### config.mk
export PLATFORM = asap7
export DESIGN_NAME = branch_target_buffer
export DESIGN_NICKNAME = d
export VERILOG_FILES = /design/src/rtl/branch_target_buffer.sv
export SDC_FILE = /design/constraint.sdc
export NUM_CORES = 1
export LEC_CHECK = 0
export ABC_AREA = 0
export BUFFER_PORTS_ARGS = -buffer_cell BUFx2_ASAP7_75t_R
export CAP_MARGIN = 20
export CORE_MARGIN = 1
export CORE_UTILIZATION = 64
export CORNER = BC
export CTS_BUF_LIST = BUFx8_ASAP7_75t_R
export DETAILED_ROUTE_END_ITERATION = 10
export PLACE_DENSITY = 0.84
export SYNTH_ARGS = -nofsm -noshare
export SYNTH_HDL_FRONTEND = slang
export SYNTH_SLANG_ARGS = --single-unit
### constraint.sdc
# times in ps, capacitances in fF
create_clock -name CLK -period 460 [get_ports CLK]
set_input_delay 46 -clock CLK [delete_from_list [all_inputs] [get_ports CLK]]
set_output_delay 46 -clock CLK [all_outputs]
set_load 2 [all_outputs]
### src/rtl/branch_target_buffer.sv
`default_nettype none
// ============================================================================
// Module      : branch_target_buffer
// Description : Direct-mapped branch target buffer for the fetch stage.
//               Fetch presents lookup_pc and gets a combinational hit,
//               taken prediction and predicted next PC. Execute writes back
//               resolved branches; each entry holds a tag, a 32-bit target
//               and a saturating direction counter. Also provides a bulk
//               flush and a saturating direction-mispredict counter.
// Ports       : CLK, RST             - clock, synchronous active-high reset
//               lookup_pc            - fetch PC (pc[1:0] ignored)
//               hit / predict_taken / predict_target - lookup results
//               enable               - pipeline advance, gates all updates
//               update_en/_pc/_taken/_target/_pred_taken - resolved branch
//               flush_all            - invalidate every entry
//               mispredict_cnt       - saturating mispredict count
// Revision    : 1.0 - initial release
// ============================================================================
module branch_target_buffer #(
    parameter int ENTRIES  = 16,
    parameter int CTR_BITS = 2,
    parameter int CNT_W    = 16
) (
    input  logic             CLK,
    input  logic             RST,
    input  logic [31:0]      lookup_pc,
    output logic             hit,
    output logic             predict_taken,
    output logic [31:0]      predict_target,
    input  logic             enable,
    input  logic             update_en,
    input  logic [31:0]      update_pc,
    input  logic             update_taken,
    input  logic [31:0]      update_target,
    input  logic             update_pred_taken,
    input  logic             flush_all,
    output logic [CNT_W-1:0] mispredict_cnt
);

    localparam int                  c_idx_w    = $clog2(ENTRIES);
    localparam int                  c_tag_w    = 32 - c_idx_w - 2;
    localparam logic [CTR_BITS-1:0] c_ctr_max  = '1;
    localparam logic [CTR_BITS-1:0] c_ctr_one  = CTR_BITS'(1);
    localparam logic [CTR_BITS-1:0] c_ctr_weak = c_ctr_one << (CTR_BITS - 1);
    localparam logic [CNT_W-1:0]    c_cnt_max  = '1;
    localparam logic [CNT_W-1:0]    c_cnt_one  = CNT_W'(1);

    // Table storage. Only valid bits and counters are reset; tags and
    // targets are meaningless while the entry is invalid.
    logic [ENTRIES-1:0]  r_valid;
    logic [c_tag_w-1:0]  r_tag    [ENTRIES];
    logic [31:0]         r_target [ENTRIES];
    logic [CTR_BITS-1:0] r_ctr    [ENTRIES];
    logic [CNT_W-1:0]    r_mis_cnt;

    logic [c_idx_w-1:0]  w_lk_idx;
    logic [c_tag_w-1:0]  w_lk_tag;
    logic [c_idx_w-1:0]  w_up_idx;
    logic [c_tag_w-1:0]  w_up_tag;
    logic                w_up_hit;
    logic                w_up_qual;
    logic                w_mispredict;
    logic                w_unused_bits;

    // ------------------------------------------------------------------
    // Lookup (combinational, reads pre-update state: no bypass)
    // ------------------------------------------------------------------
    assign w_lk_idx       = lookup_pc[c_idx_w+1:2];
    assign w_lk_tag       = lookup_pc[31:c_idx_w+2];
    assign hit            = r_valid[w_lk_idx] && (r_tag[w_lk_idx] == w_lk_tag);
    assign predict_taken  = hit && r_ctr[w_lk_idx][CTR_BITS-1];
    assign predict_target = predict_taken ? r_target[w_lk_idx] : (lookup_pc + 32'd4);

    // ------------------------------------------------------------------
    // Update decode
    // ------------------------------------------------------------------
    assign w_up_idx      = update_pc[c_idx_w+1:2];
    assign w_up_tag      = update_pc[31:c_idx_w+2];
    assign w_up_hit      = r_valid[w_up_idx] && (r_tag[w_up_idx] == w_up_tag);
    assign w_up_qual     = enable && update_en;
    assign w_mispredict  = update_pred_taken != update_taken;
    // Byte-offset bits of the update PC carry no information.
    assign w_unused_bits = &{1'b0, update_pc[1:0]};

    // ------------------------------------------------------------------
    // Table state. Flush wins over a same-cycle update.
    // ------------------------------------------------------------------
    always_ff @(posedge CLK) begin
        if (RST) begin
            r_valid <= '0;
            for (int i = 0; i < ENTRIES; i++) begin
                r_ctr[i] <= '0;
            end
        end else if (enable) begin
            if (flush_all) begin
                r_valid <= '0;
                for (int i = 0; i < ENTRIES; i++) begin
                    r_ctr[i] <= '0;
                end
            end else if (update_en) begin
                if (w_up_hit) begin
                    if (update_taken) begin
                        if (r_ctr[w_up_idx] != c_ctr_max) begin
                            r_ctr[w_up_idx] <= r_ctr[w_up_idx] + c_ctr_one;
                        end
                        r_target[w_up_idx] <= update_target;
                    end else if (r_ctr[w_up_idx] != '0) begin
                        r_ctr[w_up_idx] <= r_ctr[w_up_idx] - c_ctr_one;
                    end
                end else if (update_taken) begin
                    // Allocate / replace; a not-taken miss never evicts.
                    r_valid[w_up_idx]  <= 1'b1;
                    r_tag[w_up_idx]    <= w_up_tag;
                    r_target[w_up_idx] <= update_target;
                    r_ctr[w_up_idx]    <= c_ctr_weak;
                end
            end
        end
    end

    // ------------------------------------------------------------------
    // Mispredict counter: counts even when a flush discards the update.
    // ------------------------------------------------------------------
    always_ff @(posedge CLK) begin
        if (RST) begin
            r_mis_cnt <= '0;
        end else if (w_up_qual && w_mispredict && (r_mis_cnt != c_cnt_max)) begin
            r_mis_cnt <= r_mis_cnt + c_cnt_one;
        end
    end

    assign mispredict_cnt = r_mis_cnt;

endmodule
`default_nettype wire

### asap7_excerpts/config.mk
# From asap7/config.mk (excerpt)
# A value set with ?= is a default, which the design's own settings replace.
export DONT_USE_CELLS          = *x1p*_ASAP7* *xp*_ASAP7*
export DONT_USE_CELLS          += SDF* ICG*
export IO_PLACER_H             ?= M4
export IO_PLACER_V             ?= M5
export MIN_ROUTING_LAYER       ?= M2
export MIN_CLK_ROUTING_LAYER   ?= M4
export MAX_ROUTING_LAYER       ?= M7
### asap7_excerpts/tech.lef
# From asap7/lef/asap7_tech_1x_201209.lef (excerpt)
LAYER M2
  TYPE ROUTING ;
  DIRECTION HORIZONTAL ;
  WIDTH 0.018 ;
  PITCH 0.045 0.036 ;
END M2
LAYER M3
  TYPE ROUTING ;
  DIRECTION VERTICAL ;
  PITCH 0.036 ;
  WIDTH 0.018 ;
END M3
LAYER M4
  TYPE ROUTING ;
  DIRECTION HORIZONTAL ;
  PITCH 0.048 ;
  WIDTH 0.024 ;
END M4
LAYER M5
  TYPE ROUTING ;
  DIRECTION VERTICAL ;
  PITCH 0.048 ;
  WIDTH 0.024 ;
END M5
LAYER M6
  TYPE ROUTING ;
  DIRECTION HORIZONTAL ;
  PITCH 0.064 ;
  WIDTH 0.032 ;
END M6
LAYER M7
  TYPE ROUTING ;
  DIRECTION VERTICAL ;
  PITCH 0.064 ;
  WIDTH 0.032 ;
  TYPE ROUTING ;
  DIRECTION VERTICAL ;
END M7
# From asap7/lef/asap7sc7p5t_28_R_1x_220121a.lef (excerpt)
SITE asap7sc7p5t
  CLASS CORE ;
  SIZE 0.054 BY 0.270 ;
END asap7sc7p5t
### asap7_excerpts/setRC.tcl
# From asap7/setRC.tcl (excerpt)
# Resistance in kohm and capacitance in fF, per um of wire. Final timing uses extracted values instead.
set_layer_rc -layer M2 -resistance 4.62311E-02 -capacitance 1.84542E-01
set_layer_rc -layer M3 -resistance 3.63251E-02 -capacitance 1.53955E-01
set_layer_rc -layer M4 -resistance 2.03083E-02 -capacitance 1.89434E-01
set_layer_rc -layer M5 -resistance 1.93005E-02 -capacitance 1.71593E-01
set_layer_rc -layer M6 -resistance 1.18619E-02 -capacitance 1.76146E-01
set_layer_rc -layer M7 -resistance 1.25311E-02 -capacitance 1.47030E-01
set_wire_rc -signal -resistance 3.23151E-02 -capacitance 1.73323E-01
set_wire_rc -clock -resistance 5.13971E-02 -capacitance 1.44549E-01
### asap7_excerpts/cells.lib
/* Excerpt of the cell library that the flow read, with its values unchanged. Cells: for some kinds
   of gate, the type with the most instances after synthesis of the first run. It also covers part
   of the worst setup path after layout of the first run. Some of that path's arcs have their delay
   table, in full. Of an arc's conditions, only those that set its delay on the path are kept.
   Further tables are examples, with their first few index points only. Units and nominal
   conditions, the same in each file, are given once. Other cells, attributes and tables are
   omitted. */
/* asap7/lib/NLDM/asap7sc7p5t_AO_RVT_FF_nldm_211120.lib.gz */
library (asap7sc7p5t_AO_RVT_FF_nldm_211120) {
  delay_model : table_lookup;
  capacitive_load_unit (1,ff);
  leakage_power_unit : "1pW";
  time_unit : "1ps";
  voltage_unit : "1V";
  nom_temperature : 0;
  nom_voltage : 0.77;
  operating_conditions (PVT_0P77V_0C) {
    process : 1;
    temperature : 0;
    voltage : 0.77;
  }
  lu_table_template (delay_template_7x7_x1) {
    variable_1 : input_net_transition;
    variable_2 : total_output_net_capacitance;
  }
  power_lut_template (power_template_7x7_x1) {
    variable_1 : input_transition_time;
    variable_2 : total_output_net_capacitance;
  }
  cell (AO21x1_ASAP7_75t_R) {
    area : 0.08748;
    leakage_power () {
      value : 82.0151;
    }
    pin (Y) {
      direction : output;
      function : "(A1 * A2) + (B)";
      max_capacitance : 46.08;
      timing () {
        related_pin : "B";
        timing_sense : positive_unate;
        timing_type : combinational;
        when : "(!A1 * A2)";
        cell_fall (delay_template_7x7_x1) {
          index_1 ("5, 10, 20, 40, 80, 160, 320");
          index_2 ("0.72, 1.44, 2.88, 5.76, 11.52, 23.04, 46.08");
          values ( \
            "14.9859, 17.1689, 20.9613, 27.8794, 41.2786, 67.9014, 121.083", \
            "16.1007, 18.2854, 22.0666, 28.9953, 42.4014, 69.0261, 122.209", \
            "18.1893, 20.3957, 24.1997, 31.1317, 44.5267, 71.1549, 124.335", \
            "21.4145, 23.7052, 27.5874, 34.5734, 48.0512, 74.688, 127.859", \
            "26.231, 28.6314, 32.6428, 39.769, 53.2913, 80.0352, 133.199", \
            "33.7709, 36.3984, 40.5847, 47.8101, 61.3779, 88.0961, 141.433", \
            "45.2899, 48.1824, 52.787, 60.49, 74.245, 101.124, 154.347" \
          );
        }
      }
      internal_power () {
        related_pin : "B";
        when : "(!A1 * !A2)";
        rise_power (power_template_7x7_x1) {
          index_1 ("5, 10, 20");
          index_2 ("0.72, 1.44");
          values ( \
            "0.124563, 0.130423", \
            "0.118582, 0.123404", \
            "0.11508, 0.119451" \
          );
        }
      }
    }
    pin (A1) {
      direction : input;
      capacitance : 0.620008;
    }
    pin (A2) {
      direction : input;
      capacitance : 0.634173;
    }
    pin (B) {
      direction : input;
      capacitance : 0.634463;
    }
  }
}
/* asap7/lib/NLDM/asap7sc7p5t_INVBUF_RVT_FF_nldm_220122.lib.gz */
library (asap7sc7p5t_INVBUF_RVT_FF_nldm_211120) {
  lu_table_template (delay_template_7x7_x1) {
    variable_1 : input_net_transition;
    variable_2 : total_output_net_capacitance;
  }
  cell (BUFx8_ASAP7_75t_R) {
    area : 0.17496;
    pin (Y) {
      direction : output;
      function : "A";
      max_capacitance : 368.64;
      timing () {
        related_pin : "A";
        timing_sense : positive_unate;
        timing_type : combinational;
        cell_fall (delay_template_7x7_x1) {
          index_1 ("5, 10, 20, 40, 80, 160, 320");
          index_2 ("5.76, 11.52, 23.04, 46.08, 92.16, 184.32, 368.64");
          values ( \
            "18.1055, 20.7178, 25.0159, 32.523, 46.5829, 74.1905, 129.203", \
            "19.7393, 22.3462, 26.6507, 34.1545, 48.2305, 75.8333, 130.846", \
            "23.2277, 25.8247, 30.1336, 37.6486, 51.6486, 79.2662, 134.307", \
            "29.3125, 31.971, 36.2929, 43.7875, 57.8908, 85.4002, 140.287", \
            "37.9564, 40.807, 45.355, 53.0914, 67.1918, 94.517, 149.637", \
            "49.9971, 53.1634, 58.0961, 66.1311, 80.415, 107.913, 162.925", \
            "66.836, 70.3008, 75.7844, 84.4872, 98.9557, 126.451, 181.287" \
          );
        }
      }
    }
    pin (A) {
      direction : input;
      capacitance : 0.938203;
    }
  }
  cell (INVx1_ASAP7_75t_R) {
    area : 0.04374;
    leakage_power () {
      value : 32.6162;
    }
    pin (Y) {
      direction : output;
      function : "!A";
      max_capacitance : 46.08;
    }
    pin (A) {
      direction : input;
      capacitance : 0.683716;
    }
  }
}
/* asap7/lib/NLDM/asap7sc7p5t_OA_RVT_FF_nldm_211120.lib.gz */
library (asap7sc7p5t_OA_RVT_FF_nldm_211120) {
  lu_table_template (delay_template_7x7_x1) {
    variable_1 : input_net_transition;
    variable_2 : total_output_net_capacitance;
  }
  cell (OA211x2_ASAP7_75t_R) {
    area : 0.11664;
    pin (Y) {
      direction : output;
      function : "(A1 * B * C) + (A2 * B * C)";
      max_capacitance : 92.16;
      timing () {
        related_pin : "A2";
        timing_sense : positive_unate;
        timing_type : combinational;
        cell_fall (delay_template_7x7_x1) {
          index_1 ("5, 10, 20, 40, 80, 160, 320");
          index_2 ("1.44, 2.88, 5.76, 11.52, 23.04, 46.08, 92.16");
          values ( \
            "22.2619, 25.0591, 29.6048, 37.3094, 51.3001, 78.3218, 131.979", \
            "23.5575, 26.3436, 30.8953, 38.6125, 52.609, 79.6357, 133.335", \
            "26.6167, 29.4031, 33.9049, 41.622, 55.6125, 82.6471, 136.315", \
            "32.2548, 35.0184, 39.5436, 47.3294, 61.2242, 88.2751, 141.917", \
            "40.6716, 43.6046, 48.3554, 56.2732, 70.4795, 97.5142, 151.143", \
            "52.8442, 56.0481, 61.1071, 69.2472, 83.2346, 110.642, 164.012", \
            "70.808, 74.3536, 79.8881, 88.4913, 102.952, 129.892, 183.625" \
          );
        }
      }
    }
    pin (A1) {
      direction : input;
      capacitance : 0.541166;
    }
    pin (A2) {
      direction : input;
      capacitance : 0.570419;
    }
    pin (B) {
      direction : input;
      capacitance : 0.437017;
    }
    pin (C) {
      direction : input;
      capacitance : 0.447261;
    }
  }
}
/* asap7/lib/NLDM/asap7sc7p5t_SIMPLE_RVT_FF_nldm_211120.lib.gz */
library (asap7sc7p5t_SIMPLE_RVT_FF_nldm_250407) {
  cell (NAND2x1_ASAP7_75t_R) {
    area : 0.08748;
    cell_leakage_power : 73.0228;
    leakage_power () {
      value : 73.0228;
    }
    pin (Y) {
      direction : output;
      function : "(!A) + (!B)";
      max_capacitance : 46.08;
    }
    pin (A) {
      direction : input;
      capacitance : 1.07898;
    }
    pin (B) {
      direction : input;
      capacitance : 1.08055;
    }
  }
  cell (NOR2x1_ASAP7_75t_R) {
    area : 0.08748;
    cell_leakage_power : 45.8729;
    leakage_power () {
      value : 45.8729;
    }
    pin (Y) {
      direction : output;
      function : "(!A * !B)";
      max_capacitance : 46.08;
    }
    pin (A) {
      direction : input;
      capacitance : 1.08944;
    }
    pin (B) {
      direction : input;
      capacitance : 1.10419;
    }
  }
}
/* asap7/lib/NLDM/asap7sc7p5t_SEQ_RVT_FF_nldm_220123.lib */
library (asap7sc7p5t_SEQ_RVT_FF_nldm_220123) {
  power_lut_template (passive_power_template_7x1) {
    variable_1 : input_transition_time;
  }
  cell (DFFHQNx1_ASAP7_75t_R) {
    area : 0.2916;
    leakage_power () {
      value : 150.698;
    }
    pin (QN) {
      direction : output;
      function : "IQN";
      max_capacitance : 46.08;
    }
    pin (CLK) {
      direction : input;
      capacitance : 0.52201;
      internal_power () {
        when : "(!D * !QN)";
        fall_power (passive_power_template_7x1) {
          index_1 ("5, 10, 20");
          values ( \
            "0.729938, 0.724046, 0.718802" \
          );
        }
      }
    }
    pin (D) {
      direction : input;
      capacitance : 0.62135;
    }
    ff (IQN,IQNN) {
      clocked_on : "CLK";
      next_state : "!D";
    }
  }
}
After elaboration in Yosys (flattened, before gate mapping):

Memories as Yosys holds them, arrays and structs flattened.
Cells that the tools add are included.

* bits in latches: 0
* memories kept: 3
* memory bits (read-only): 0
* RAM bits: 960
* output and inout port bits: 50
* flip-flop bits (word level): 32
* logic and storage cells: 118
* input bits: 103

* bitwise operators: 20
* equality and inequality tests: 6
* add/subtract/negate cells: 4
* reduce and logical (&&, ||, !) cells: 12
* div/mod/pow operators: 0
* $mul: 0
* muxes and demuxes: 68
* shift operators: 0
* order comparisons: 3

Memory list
* r_target: words 16, bits a word 32, read ports 1, clocked after memory_dff 0, wr ports 1, line 52 `logic [31:0] r_target [ENTRIES];`
* r_tag: words 16, bits a word 26, read ports 2, clocked after memory_dff 0, wr ports 1, line 51 `logic [c_tag_w-1:0] r_tag [ENTRIES];`
* r_ctr: words 16, bits a word 2, read ports 2, clocked after memory_dff 0, wr ports 16, line 53 `logic [CTR_BITS-1:0] r_ctr [ENTRIES];`

Operator list (count)
* two-way mux 16 bit: 4
* two-way mux 32 bit: 2
* == test 26 bit: 2
* two-way mux 1 bit: 39
* two-way mux 2 bit: 19
* adder 32 x 3 -> 32 bit, second input constant: 1
* OR 1 bit: 19
* adder 16 x 1 -> 16 bit, second input constant: 1
* inequality test 16 bit, second input constant: 1
* OR 16 bit: 1
* less-than comparator 4 x 5 -> 1 bit, second input constant: 2
* binary-select mux 1 bit (select 4 bit): 2
* logical AND 1 bit: 7
* nonzero test 2 bit: 3
* demux 1 bit (select 4 bit): 1
* >= comparator 4 x 1 -> 1 bit, second input constant: 1
* two-way mux 4 bit: 1
* inequality test 2 bit, second input constant: 2
* AND reduction 4 bit: 1
* adder 2 x 1 -> 2 bit, second input constant: 1
* OR reduction 2 bit: 1
* subtractor 2 x 1 -> 2 bit, second input constant: 1
* inequality test 1 bit: 1

Logic depth before layout (Yosys ltp):

Gate-level depths: netlist of the first run.
An unclocked memory read counts as a cell.

* word-level depth: 14
* mapped depth: 19
* mapped depth without buffers: 11

Least setup slack after synthesis of the first run:

No wires, ideal clock.

* path type: input to output
* start point: input port lookup_pc[2]
* end point: output port predict_target[10]
* path slack: 41.0 ps
* stages on the path: 15
* required time: 414.0 ps
* arrival time: 373.0 ps
* buffers on the path: 5
* cells stage by stage: BUFx2 > BUFx2 > BUFx2 > OR2x2 > OA211x2 > OR4x1 > NAND3x1 > AND4x1 > AND4x1 > NAND2x1 > OR4x1 > BUFx2 > BUFx2 > NAND2x1 > OA21x2

* word-level cells in the longest chain between the ends: 5
* elaborated cells between the ends (all ways): 10
* those cells by class: 1 x add/sub; 1 x eq/ne; 3 x mux; 2 x reduce/logical; 3 x memory

RTL lines
* start, declared: line 26 `input logic [31:0] lookup_pc,`
* memory read (16 x 26 bit) or binary-select mux 1 bit (select 4 bit) (tied branches)
* == test 26 bit or two-way mux 1 bit (tied branches): line 70 `assign hit = r_valid[w_lk_idx] && (r_tag[w_lk_idx] == w_lk_tag);`
* logical AND 1 bit: line 70
* logical AND 1 bit: line 71 `assign predict_taken = hit && r_ctr[w_lk_idx][CTR_BITS-1];`
* two-way mux 32 bit (*): line 72 `assign predict_target = predict_taken ? r_target[w_lk_idx] : (lookup_pc + 32'd4);`
* end, declared: line 29 `output logic [31:0] predict_target,`

Mark *: on every way between the ends. The rest lies on a longest branch, timed or not. The select of a mux whose other input is x is not followed.

Worst setup path in the final report of the first run:

* start point: input port lookup_pc[2]
* end point: output port predict_target[25]

The elaborated chain is that of the path after synthesis.

The excerpt's cells in the synthesized netlist of the first run:

Cells by type
* AO21x1: count 1069, area 93.516 µm²
* DFFHQNx1: count 992, area 289.267 µm²
* NOR2x1: count 752, area 65.785 µm²
* NAND2x1: count 746, area 65.260 µm²
* INVx1: count 590, area 25.807 µm²
* OA211x2: count 529, area 61.703 µm²
* types not in the excerpt (35): count 2053, area 198.507 µm²
* total: count 6731, area 799.844 µm²

Slew, load and delay along the final worst setup path of the first run:

With extracted wires. A load is pins plus wire; the timer also models wire resistance, so a delay can differ from the table's value at that load.

* path type: input to output
* input arrival: 46.0 ps

Arcs
* BUFx8: pins A to Y, edge in and out fall to fall, input wire delay 0.1 ps, input transition 0.2 ps, fanout 21, load capacitance 26.64 fF, arc delay 21.2 ps
* BUFx6f: pins A to Y, edge in and out fall to fall, input wire delay 6.8 ps, input transition 33.0 ps, fanout 51, load capacitance 49.11 fF, arc delay 26.7 ps
* BUFx6f: pins A to Y, edge in and out fall to fall, input wire delay 26.0 ps, input transition 93.2 ps, fanout 101, load capacitance 97.46 fF, arc delay 38.5 ps
* OA211x2: pins A2 to Y, edge in and out fall to fall, input wire delay 102.9 ps, input transition 326.8 ps, fanout 1, load capacitance 0.76 fF, arc delay 69.9 ps
* OR3x1: pins C to Y, edge in and out fall to fall, input wire delay 0.1 ps, input transition 16.5 ps, fanout 1, load capacitance 0.86 fF, arc delay 22.2 ps
* AND3x1: pins C to Y, edge in and out fall to fall, input wire delay 0.1 ps, input transition 12.9 ps, fanout 1, load capacitance 1.47 fF, arc delay 15.9 ps
* NOR2x1: pins A to Y, edge in and out fall to rise, input wire delay 0.2 ps, input transition 10.8 ps, fanout 1, load capacitance 4.68 fF, arc delay 17.8 ps
* NOR2x1: pins B to Y, edge in and out rise to fall, input wire delay 2.3 ps, input transition 32.9 ps, fanout 1, load capacitance 0.86 fF, arc delay 10.9 ps
* AO21x1: pins B to Y, edge in and out fall to fall, input wire delay 0.1 ps, input transition 12.0 ps, fanout 1, load capacitance 2.75 fF, arc delay 21.7 ps
* BUFx2: pins A to Y, edge in and out fall to fall, input wire delay 1.0 ps, input transition 17.9 ps, fanout 1, load capacitance 2.15 fF, arc delay 18.5 ps

* arrival time: 449.1 ps
* required time: 414.0 ps
* path slack: -35.1 ps

==> impl_metrics.csv, run 1 <==
group,metric,value,unit
outcome,violations,"slew limit, setup timing",
critical_path,end_kind,"primary output",
detailed_routing,wl_per_cell,2.96,um
placed_design,dpl_cell_area,806,um^2
detailed_routing,m2Wirelength,6230,um
critical_path,required,414,ps
clock_tree,numCtsBuffers,113,
critical_path,cp-start-kind,"input pin",
detailed_routing,drt_wl_total,21300,um
sta,slew_viol_final,42,
logic_synthesis,synth.yosys.warnings,1,
clock_tree,cts_tree,"built",
detailed_routing,wl_m3,10500,um
global_route,track_usage,0.177,
logic_synthesis,synth_seq_area_share,0.362,
logic_synthesis,synth.avg_cell_area,0.119,um^2
detailed_routing,drt_iter0_markers,1760,
hold_path,worstHoldStart,"update_pc[20]",
finish,drive_above_1_share,0.285,
critical_path,r2r_end,"r_tag[1][14]$_DFFE_PP_",
pwr,power_density,9540,mW/mm^2
critical_path,r2r_cells,14,
hold_path,hold_end,"r_tag[1][14]$_DFFE_PP_",
critical_path,crit_path_top_delay_cell,"OA211x2",
placed_design,gp_congestion,0.646,
detailed_routing,antenna_left,0,
finish,diodes,0,
critical_path,slowest_delay,70,ps
run,cap_violations,0,
hold_path,hold_depth,3,
finish,finalInstanceArea,845,um^2
detailed_routing,drc,0,
finish,fin_nets,6887,
logic_synthesis,ys_ff_latch,992,
clock_tree,clkSinkCount,992,
clock_tree,clock_latency,83,ps
die,initial_core_util,0.645,
detailed_routing,first_pass_iters,4,
sta,hold_violations,0,
sta,setup_violations,31,
sta,fin_setup_tns,-332,ps
sta,worst_pin_slew,336,ps
critical_path,crit_arrival,449,ps
outcome,status,"finished with violations",
die,fp.coreArea,0.00124,mm^2
finish,syn_to_final_growth,5.64,%
sta,fmax,2020,MHz
critical_path,path_max_fanout,101,
critical_path,criticalPathCategory,"input pin to primary output",
sta,slew_headroom,-0.0490,
global_route,grt_overflow,0,
global_route,grt_pass1_vias,53800,
clock_tree,htreeDepth,3,
sta,fin_worst_skew,9.37,ps
placed_design,dpl.hpwl,14300,um
die,rows,130,
clock_tree,cts_max_path_buffers,3,
clock_tree,ctsRootBufferMaster,"BUFx8",
pwr,leakage,576,nW
sta,post-route-period-util,1.08,
hold_path,worstHoldPathType,"input pin to flip-flop",
critical_path,cp_cell_sequence,"BUFx8, BUFx6f, BUFx6f, OA211x2, OR3x1, AND3x1, NOR2x1, NOR2x1, AO21x1, BUFx2",
critical_path,rr_startpoint,"r_tag[1][16]$_DFFE_PP_",
pwr,finalPower,0.00806,W
sta,min_period,495,ps
detailed_routing,wl_m4,3600,um
die,die_w,37.4,um
global_route,grt_pass1_wl,30900,um
die,die_h,37.4,um
pwr,peakVddDrop,0.00429,V
sta,fin_ws,-35.1,ps
placed_design,io_buffer_count,150,
die,io_pins,153,
logic_synthesis,syn_nets,6834,
die,die-area,0.00140,mm^2
clock_tree,clk_pin_slew,12,ps
logic_synthesis,synth.cell_area,800,um^2
detailed_routing,num_vias,62000,
detailed_routing,viasPerCell,8.62,
critical_path,ff2ff_setup_slack,66,ps
sta,rsz0062_at_grt,"yes",
sta,hold_ws,6.73,ps
global_route,grt_max_degree,119,
logic_synthesis,yosysUniqueCellTypes,41,
logic_synthesis,syn_inst,6731,
==> sequential cells by signal (all words and copies together), names as in the netlist <==
signal	cells
r_target	512
r_tag	416
r_ctr	32
mispredict_cnt	16
r_valid	16
==> worst max path at each step <==
| stage | startpoint | endpoint | slack [ps] | depth (start not counted) |
|---|---|---|---|---|
| final | lookup_pc[2] | predict_target[25] | -35 | 10 |
| after global routing | r_tag[8][7]$_DFFE_PP_ | predict_target[26] | -6 | 14 |
| after CTS | r_tag[6][20]$_DFFE_PP_ | predict_target[15] | 0.8 | 13 |
| after detailed placement | lookup_pc[4] | predict_target[29] | 7 | 16 |
| after global placement | lookup_pc[4] | predict_target[29] | 10 | 16 |
| after floorplan | lookup_pc[2] | predict_target[10] | 41 | 15 |
==> metrics by stage <==
step,cells,util,worst slack (ps)
2_1_floorplan,6731,-,41.0
3_3_place_gp,6893,0.650,9.76
3_5_place_dp,6894,0.650,6.62
4_1_cts,7174,0.679,0.756
5_1_grt,7197,0.682,-5.71
6_report,7197,0.682,-35.1
==> Yosys cell counts <==
master	count	area [um^2]
AND2x2	256	22.4
AND2x4	1	0.146
AND3x1	178	15.6
AND3x2	4	0.408
AND4x1	32	3.27
AND5x1	27	3.15
AO211x2	10	2.33
AO21x1	1069	93.5
AO221x1	12	1.75
AO22x1	29	3.81
AO32x1	40	4.67
AOI211x1	8	1.40
AOI21x1	73	8.51
AOI221x1	1	0.204
AOI22x1	12	1.75
BUFx12f	3	0.787
BUFx2	524	38.2
BUFx3	52	4.55
BUFx4f	5	0.583
BUFx6f	23	3.35
DFFHQNx1	992	289
INVx1	590	25.8
NAND2x1	746	65.3
NAND2x2	7	1.02
NAND3x1	21	3.37
NOR2x1	752	65.8
NOR3x1	1	0.160
OA211x2	529	61.7
OA21x2	245	25.0
OA221x2	1	0.233
OA22x2	5	0.729
OA31x2	2	0.437
OA33x2	9	1.31
OAI21x1	70	8.16
OAI22x1	3	0.437
OR2x2	67	5.86
OR3x1	206	18.0
OR4x1	54	5.51
OR5x1	3	0.350
XNOR2x2	61	9.78
XOR2x2	8	1.28
==> power breakdown <==
| part | switching [W] | total [W] | internal, W | leakage [nW] |
|---|---|---|---|---|
| Combinational | 0.000720 | 0.00150 | 0.000775 | 413 |
| Clock | 0.00123 | 0.00272 | 0.00148 | 24.3 |
| Sequential | 0.000198 | 0.00385 | 0.00365 | 138 |
==> cells by family (layout without fill, tap and decap cells) <==
logic type	Yosys count	in the layout	share of synthesized area
xor gates and xnor gates	69	69	0.0138
AOI/OAI and AO/OA	2118	2118	0.270
and+or+nand+nor	2355	2355	0.263
DFF	992	992	0.362
buffers and inverters	1197	1337	0.0916
==> cell type report <==
cell class,instances,area [um^2]
multi-input combinational,4542,438
fill,6327,395
sequential,992,289
timing repair buffer,545,52.4
clock buffer,148,25.9
inverter,590,25.9
tap,326,9.51
clock inverter,54,3.63
==> timing repair <==
action                     in CTS  in global routing
pin swaps                       2                 35
setup buffers                  13                 22
hold endpoints to repair      649                  0
gates cloned                    0                  1
setup endpoints to repair      25                 32
hold buffers                   65                  0
gates resized for setup         6                 33
==> metal layers <==
layer	up-vias	track usage	share of wire
M1	22700	-	-
M2	33100	0.391	0.29
M3	5588	0.373	0.49
M4	642	0.0481	0.17
M5	6	0.0494	0.044
M6	2	0.0000442	0.00028
M7	-	0.00143	0.00094
==> cell usage in the layout (no fill, tap or decap), types with 3 or more instances in the layout <==
cell type and count:
AOI211x1 8, OA21x2 245, AND5x1 26, OR2x2 67, AND3x1 161, OR4x1 52, BUFx2 200, INVx1 621
NAND2x2 16, OAI21x1 70, NOR2x1 752, AND4x1 32, OR3x1 198, AO22x1 29, OA33x2 9, AO21x1 1069
XNOR2x2 61, DFFHQNx1 992, OA22x2 5, BUFx12f 4, AND2x2 256, BUFx8 150, AO211x2 10, BUFx3 222
OR3x2 8, AND3x2 21, OR5x1 3, NAND2x1 737, NAND3x1 21, OA211x2 529, OAI22x1 3, XOR2x2 8
AOI21x1 73, AO221x1 12, BUFx6f 112, AO32x1 39, AOI22x1 12, INVx2 15
==> worst max-delay path, delay by kind of cell <==
family | cells | cell delay (ps)
AND/OR/NAND/NOR | 4 | 67
AO/OA/AOI/OAI | 2 | 92
buffers and inverters | 4 | 105
(Power assumes the default switching activity.)
==> inputs of run 2 (changes only) <==
==> constraint.sdc (replaced) <==
# times in ps, capacitances in fF
create_clock -name CLK -period 500 [get_ports CLK]
set_input_delay 50 -clock CLK [delete_from_list [all_inputs] [get_ports CLK]]
set_output_delay 50 -clock CLK [all_outputs]
set_load 2 [all_outputs]
==> run 2 against run 1 <==
  * The flow finishes with violations (setup timing)
  * Final cell count shrank 2.2%
  * Non-clock buffer count shrank 148
  * Critical endpoint is now predict_target[2]
  * Combinational power shrank 11%
  * Clock power shrank 11%
  * Die area is the same
  * Global-route usage shrank 0.24 points
  * First-iteration DRC count grew 0.63%
  * Sequential power shrank 8.1%
  * Flip-flop and latch count is the same
  * Clock-buffer cell count shrank 7
  * Routed wire length shrank 1.5%
  * Via count shrank 2.0%
  * Largest power group unchanged
==> impl_metrics.csv, run 2 (synthesis results as in run 1) <==
group,metric,value,unit
die,initial_core_util,0.645,
finish,stdcell_count,7042,
die,io_pins,153,
placed_design,dpl.hpwl,13700,um
clock_tree,clock_latency,81,ps
outcome,violations,"setup timing",
global_route,track_usage,0.175,
placed_design,gp_congestion,0.653,
sta,setup_violations,1,
global_route,grt_pass1_wl,30400,um
clock_tree,htreeDepth,3,
finish,syn_to_final_growth,3.52,%
outcome,status,"finished with violations",
detailed_routing,first_pass_iters,5,
pwr,peakVddDrop,0.00339,V
clock_tree,cts_max_path_buffers,3,
pwr,finalPower,0.00731,W
sta,worst_pin_slew,284,ps
die,die_w,37.4,um
pwr,leakage,555,nW
critical_path,required,450,ps
placed_design,dpl_cell_area,794,um^2
sta,slew_viol_final,0,
detailed_routing,drt_wl_total,21000,um
sta,slew_headroom,0.113,
placed_design,preCtsSetupSlack,19.7,ps
finish,reg_top3,"r_target: 512 flops, r_tag: 416 flops, r_ctr: 32 flops",
clock_tree,clkSinkCount,992,
sta,hold_violations,0,
clock_tree,numCtsBuffers,112,
critical_path,criticalPathCategory,"input pin to primary output",
critical_path,end_kind,"primary output",
hold_path,worstHoldPathType,"input pin to flip-flop",
finish,most-common-layout-cells,"AO21x1, DFFHQNx1, NOR2x1, NAND2x1, INVx1",
detailed_routing,drc,0,
finish,mostFrequentLayoutCell,"AO21x1",
clock_tree,ctsRootBufferMaster,"BUFx8",
detailed_routing,antenna_left,0,
die,die_h,37.4,um
detailed_routing,num_vias,60800,
run,cap_violations,0,
critical_path,cp-start-kind,"input pin",
detailed_routing,wl_per_cell,2.98,um
sta,fmax,2000,MHz
finish,largest_register_ffs,512,
global_route,grt_pass1_vias,52600,
sta,fin_ws,-0.972,ps
placed_design,io_buffer_count,150,
finish,diodes,0,
global_route,grt_max_degree,117,
placed_design,dpl.cell_count,6786,
sta,fin_setup_tns,-0.972,ps
clock_tree,cts_tree,"built",
critical_path,crit_arrival,451,ps
pwr,power_density,8830,mW/mm^2
finish,finalInstanceArea,828,um^2
critical_path,path_max_fanout,45,
sta,fin_worst_skew,6.96,ps
detailed_routing,drt_iter0_markers,1771,
die,fp.coreArea,0.00124,mm^2
finish,top_register,"r_target",
finish,drive_above_1_share,0.266,
finish,fin_nets,6738,
die,die-area,0.00140,mm^2
global_route,grt_overflow,0,
detailed_routing,viasPerCell,8.63,
sta,min_period,501,ps
die,rows,130,
clock_tree,clk_pin_slew,13,ps
sta,post-route-period-util,1.00,
-- run 2: where the power goes --
part | internal, W | total (W) | leakage (nW) | switching (W)
clock | 0.00130 | 0.00243 | 23.0 | 0.00113
sequential | 0.00336 | 0.00354 | 138 | 0.000182
combinational | 0.000691 | 0.00134 | 394 | 0.000652
-- run 2: path summary, 6_finish.rpt --
kind	startpoint	to	slack, ps	cells past startpoint
worst min-delay path	update_target[20]	r_target[1][20]$_DFFE_PP_	9	3
worst max register to register	r_tag[1][14]$_DFFE_PP_	r_tag[11][0]$_DFFE_PP_	98	13
worst min register to register	r_tag[12][24]$_DFFE_PP_	r_tag[12][24]$_DFFE_PP_	39	1
worst max-delay path	lookup_pc[3]	predict_target[2]	-1	15
-- run 2: final cells by class --
type | count | area (um^2)
fillers | 6194 | 412
multi-input cells | 4542 | 438
clock inverters | 54 | 3.85
clock buffers | 141 | 24.7
flip-flops and latches | 992 | 289
repair buffers | 397 | 36.7
inverters | 590 | 25.9
well taps | 326 | 9.51
-- run 2: stage by stage --
stage                     hold WS (ps)  utilization
after floorplan                   36.9            -
after global placement            38.2        0.640
after detailed placement          38.8        0.641
after CTS                         1.74        0.667
after global routing              2.69        0.668
final                             8.92        0.668
-- run 2: per-layer routing --
layer | global-route usage | vias up | part of all wire | wire (um)
M1 | - | 22400 | - | -
M2 | 0.382 | 32300 | 0.29 | 6170
M3 | 0.365 | 5385 | 0.49 | 10300
M4 | 0.0537 | 661 | 0.17 | 3520
M5 | 0.0478 | 34 | 0.044 | 917
M6 | 0.000221 | 14 | 0.0010 | 22
M7 | 0.00646 | - | 0.0043 | 91
-- run 2: repair_timing --
item | in CTS | in global routing
setup buffers | 0 | 3
endpoints found under the setup margin | 0 | 32
hold buffers | 58 | 0
hold endpoints to repair | 591 | 0
resized for setup | 0 | 18
-- run 2: critical path, cell delays in order --
cell and delay, ps:
BUFx6f 17, INVx6 8, BUFx6f 16, OA211x2 62, OR3x1 21, AO21x1 20
NAND2x2 15, OR2x2 17, AND5x1 30, NAND2x1 7, OR4x2 36, BUFx12f 18
NAND2x2 21, OA21x2 19, BUFx2 15
==> inputs of run 3 (changes only) <==
--- a/config.mk
+++ b/config.mk
@@ -6,7 +6,7 @@
 export NUM_CORES = 1
 export LEC_CHECK = 0
 export ABC_AREA = 0
-export BUFFER_PORTS_ARGS = -buffer_cell BUFx2_ASAP7_75t_R
+export BUFFER_PORTS_ARGS = -buffer_cell BUFx4_ASAP7_75t_R
 export CAP_MARGIN = 20
 export CORE_MARGIN = 1
 export CORE_UTILIZATION = 64
==> run 3 against run 2 <==
  * Routed wire length is 1.1% higher
  * Total power is 2.0% higher
  * Final area is 1.7% higher
  * Clock-buffer cell count is 7 higher
  * Worst hold slack worse by 0.21 ps
  * Combinational power hardly changed
  * Critical endpoint is now predict_target[13]
  * The flow still finishes with violations (setup timing)
  * Sequential share of layout area is 0.58 points lower
  * Non-clock buffer count is 60 higher
  * Register-to-register slack better by 8 ps
  * Die area stayed put
  * Sequential power hardly changed
  * Final cell count is 1.0% higher
==> impl_metrics.csv, run 3 (synthesis results as in run 1) <==
group,metric,value,unit
clock_tree,clk_pin_slew,13,ps
sta,worst_pin_slew,312,ps
detailed_routing,drt_wl_total,21200,um
pwr,intPower,0.00545,W
global_route,grt_pass1_wl,30600,um
hold_path,worstHoldPathType,"input pin to flip-flop",
global_route,track_usage,0.176,
detailed_routing,drc,0,
clock_tree,cts_max_path_buffers,3,
pwr,switching_share,0.269,
sta,fmax,1970,MHz
critical_path,cp-start-kind,"input pin",
critical_path,cp_cell_sequence,"BUFx12, BUFx3, OR2x2, OA211x2, AO21x1, OR3x1, NAND3x1, OA211x2, AND5x1, NAND2x1, OR4x2, BUFx3, BUFx12f, NAND2x2, OA21x2, BUFx4",
finish,largest_register_ffs,512,
pwr,power_density,8850,mW/mm^2
global_route,grt_max_degree,118,
finish,syn_to_final_growth,5.28,%
global_route,grt_pass1_vias,53000,
placed_design,dpl.hpwl,14100,um
clock_tree,clkSinkCount,992,
die,die-area,0.00140,mm^2
clock_tree,htreeDepth,3,
die,io_pins,153,
detailed_routing,viasPerCell,8.65,
clock_tree,cts_tree,"built",
finish,drive_above_1_share,0.278,
critical_path,path_max_fanout,51,
sta,min_period,509,ps
finish,fin_nets,6798,
pwr,switching_power,0.00201,W
die,fp.coreArea,0.00124,mm^2
critical_path,crit_arrival,459,ps
pwr,leakage,572,nW
sta,slew_headroom,0.0257,
pwr,clkPwrFrac,0.341,
detailed_routing,antenna_left,0,
finish,reg_top3,"r_target: 512 flops, r_tag: 416 flops, r_ctr: 32 flops",
critical_path,criticalPathCategory,"input pin to primary output",
global_route,grt_overflow,0,
die,die_h,37.4,um
sta,post-route-period-util,1.02,
sta,slew_viol_final,0,
outcome,violations,"setup timing",
placed_design,gp_congestion,0.655,
sta,fin_worst_skew,9.00,ps
critical_path,crit_path_top_delay_cell,"OR4x2",
sta,setup_violations,16,
clock_tree,numCtsBuffers,112,
critical_path,end_kind,"primary output",
sta,fin_ws,-8.80,ps
detailed_routing,num_vias,61500,
sta,hold_violations,0,
critical_path,slowest_delay,41,ps
sta,fin_setup_tns,-87.8,ps
finish,mostFrequentLayoutCell,"AO21x1",
run,cap_violations,0,
pwr,peakVddDrop,0.00332,V
die,initial_core_util,0.645,
clock_tree,ctsRootBufferMaster,"BUFx8",
die,rows,130,
placed_design,io_buffer_count,150,
detailed_routing,wl_per_cell,2.98,um
finish,top_register,"r_target",
detailed_routing,drt_iter0_markers,1620,
pwr,seqPwrFrac,0.475,
sta,hold_ws,8.70,ps
outcome,status,"finished with violations",
sta,rsz0062_at_grt,"yes",
detailed_routing,first_pass_iters,4,
finish,diodes,0,
clock_tree,clock_latency,83,ps
pwr,comb_power_share,0.184,
critical_path,required,450,ps
finish,most-common-layout-cells,"AO21x1, DFFHQNx1, NOR2x1, NAND2x1, INVx1",
die,die_w,37.4,um
run 3: worst paths after layout:
check,start,to,slack [ps],depth (start not counted)
min,update_pc[26],r_tag[7][20]$_DFFE_PP_,9,3
max,lookup_pc[2],predict_target[13],-9,16
max reg2reg,r_tag[7][14]$_DFFE_PP_,r_tag[13][15]$_DFFE_PP_,106,13
min reg2reg,r_tag[9][24]$_DFFE_PP_,r_tag[9][24]$_DFFE_PP_,39,1
run 3: area by class of cell:
cell class              count  area, um^2
repair buffers            457        47.5
well taps                 326        9.51
inverters                 590        26.0
fillers                  6214         398
clock inverters            60        4.74
flip-flops and latches    992         289
clock buffers             148        25.9
multi-input cells        4542         439
run 3: worst max-delay path: cells and delay by family:
kind,cells,cell delay [ps]
AND/OR/NAND/NOR,7,168
buffers and inverters,5,109
AO/OA/AOI/OAI,4,83
run 3: power by group through the flow:
stage | registers (W) | clock network, W | logic (W)
2_1_floorplan | 0.00362 | 0 | 0.00114
3_3_place_gp | 0.00363 | 0 | 0.00130
3_5_place_dp | 0.00364 | 0 | 0.00132
4_1_cts | 0.00354 | 0.00253 | 0.00134
5_1_grt | 0.00355 | 0.00263 | 0.00141
6_report | 0.00354 | 0.00255 | 0.00137
run 3: through the flow:
stage               area [um^2]  instances  power (W)   util  setup slack (ps)
detailed placement          803       6833    0.00495  0.648              16.0
global placement            803       6832    0.00494  0.648              18.2
floorplan                   800       6731    0.00476      -              73.0
finish                      842       7115    0.00746  0.679             -8.80
CTS                         839       7103    0.00741  0.676              12.0
global route                842       7115    0.00759  0.679             -5.05
run 3: timing repair:
action | CTS | global route
hold endpoints to repair | 652 | 0
resized for setup | 0 | 48
hold buffers | 62 | 0
setup buffers | 0 | 11
setup endpoints to repair | 0 | 33
run 3: layer usage:
| layer | routed length, um | global-route usage | vias up | part of all wire |
|---|---|---|---|---|
| M2 | 6210 | 0.383 | 32700 | 0.29 |
| M4 | 3600 | 0.0543 | 707 | 0.17 |
| M5 | 1010 | 0.0560 | 21 | 0.048 |
| M1 | - | - | 22500 | - |
| M3 | 10300 | 0.364 | 5548 | 0.49 |
| M6 | 16 | 0.000221 | 11 | 0.00075 |
| M7 | 56 | 0.00397 | - | 0.0026 |
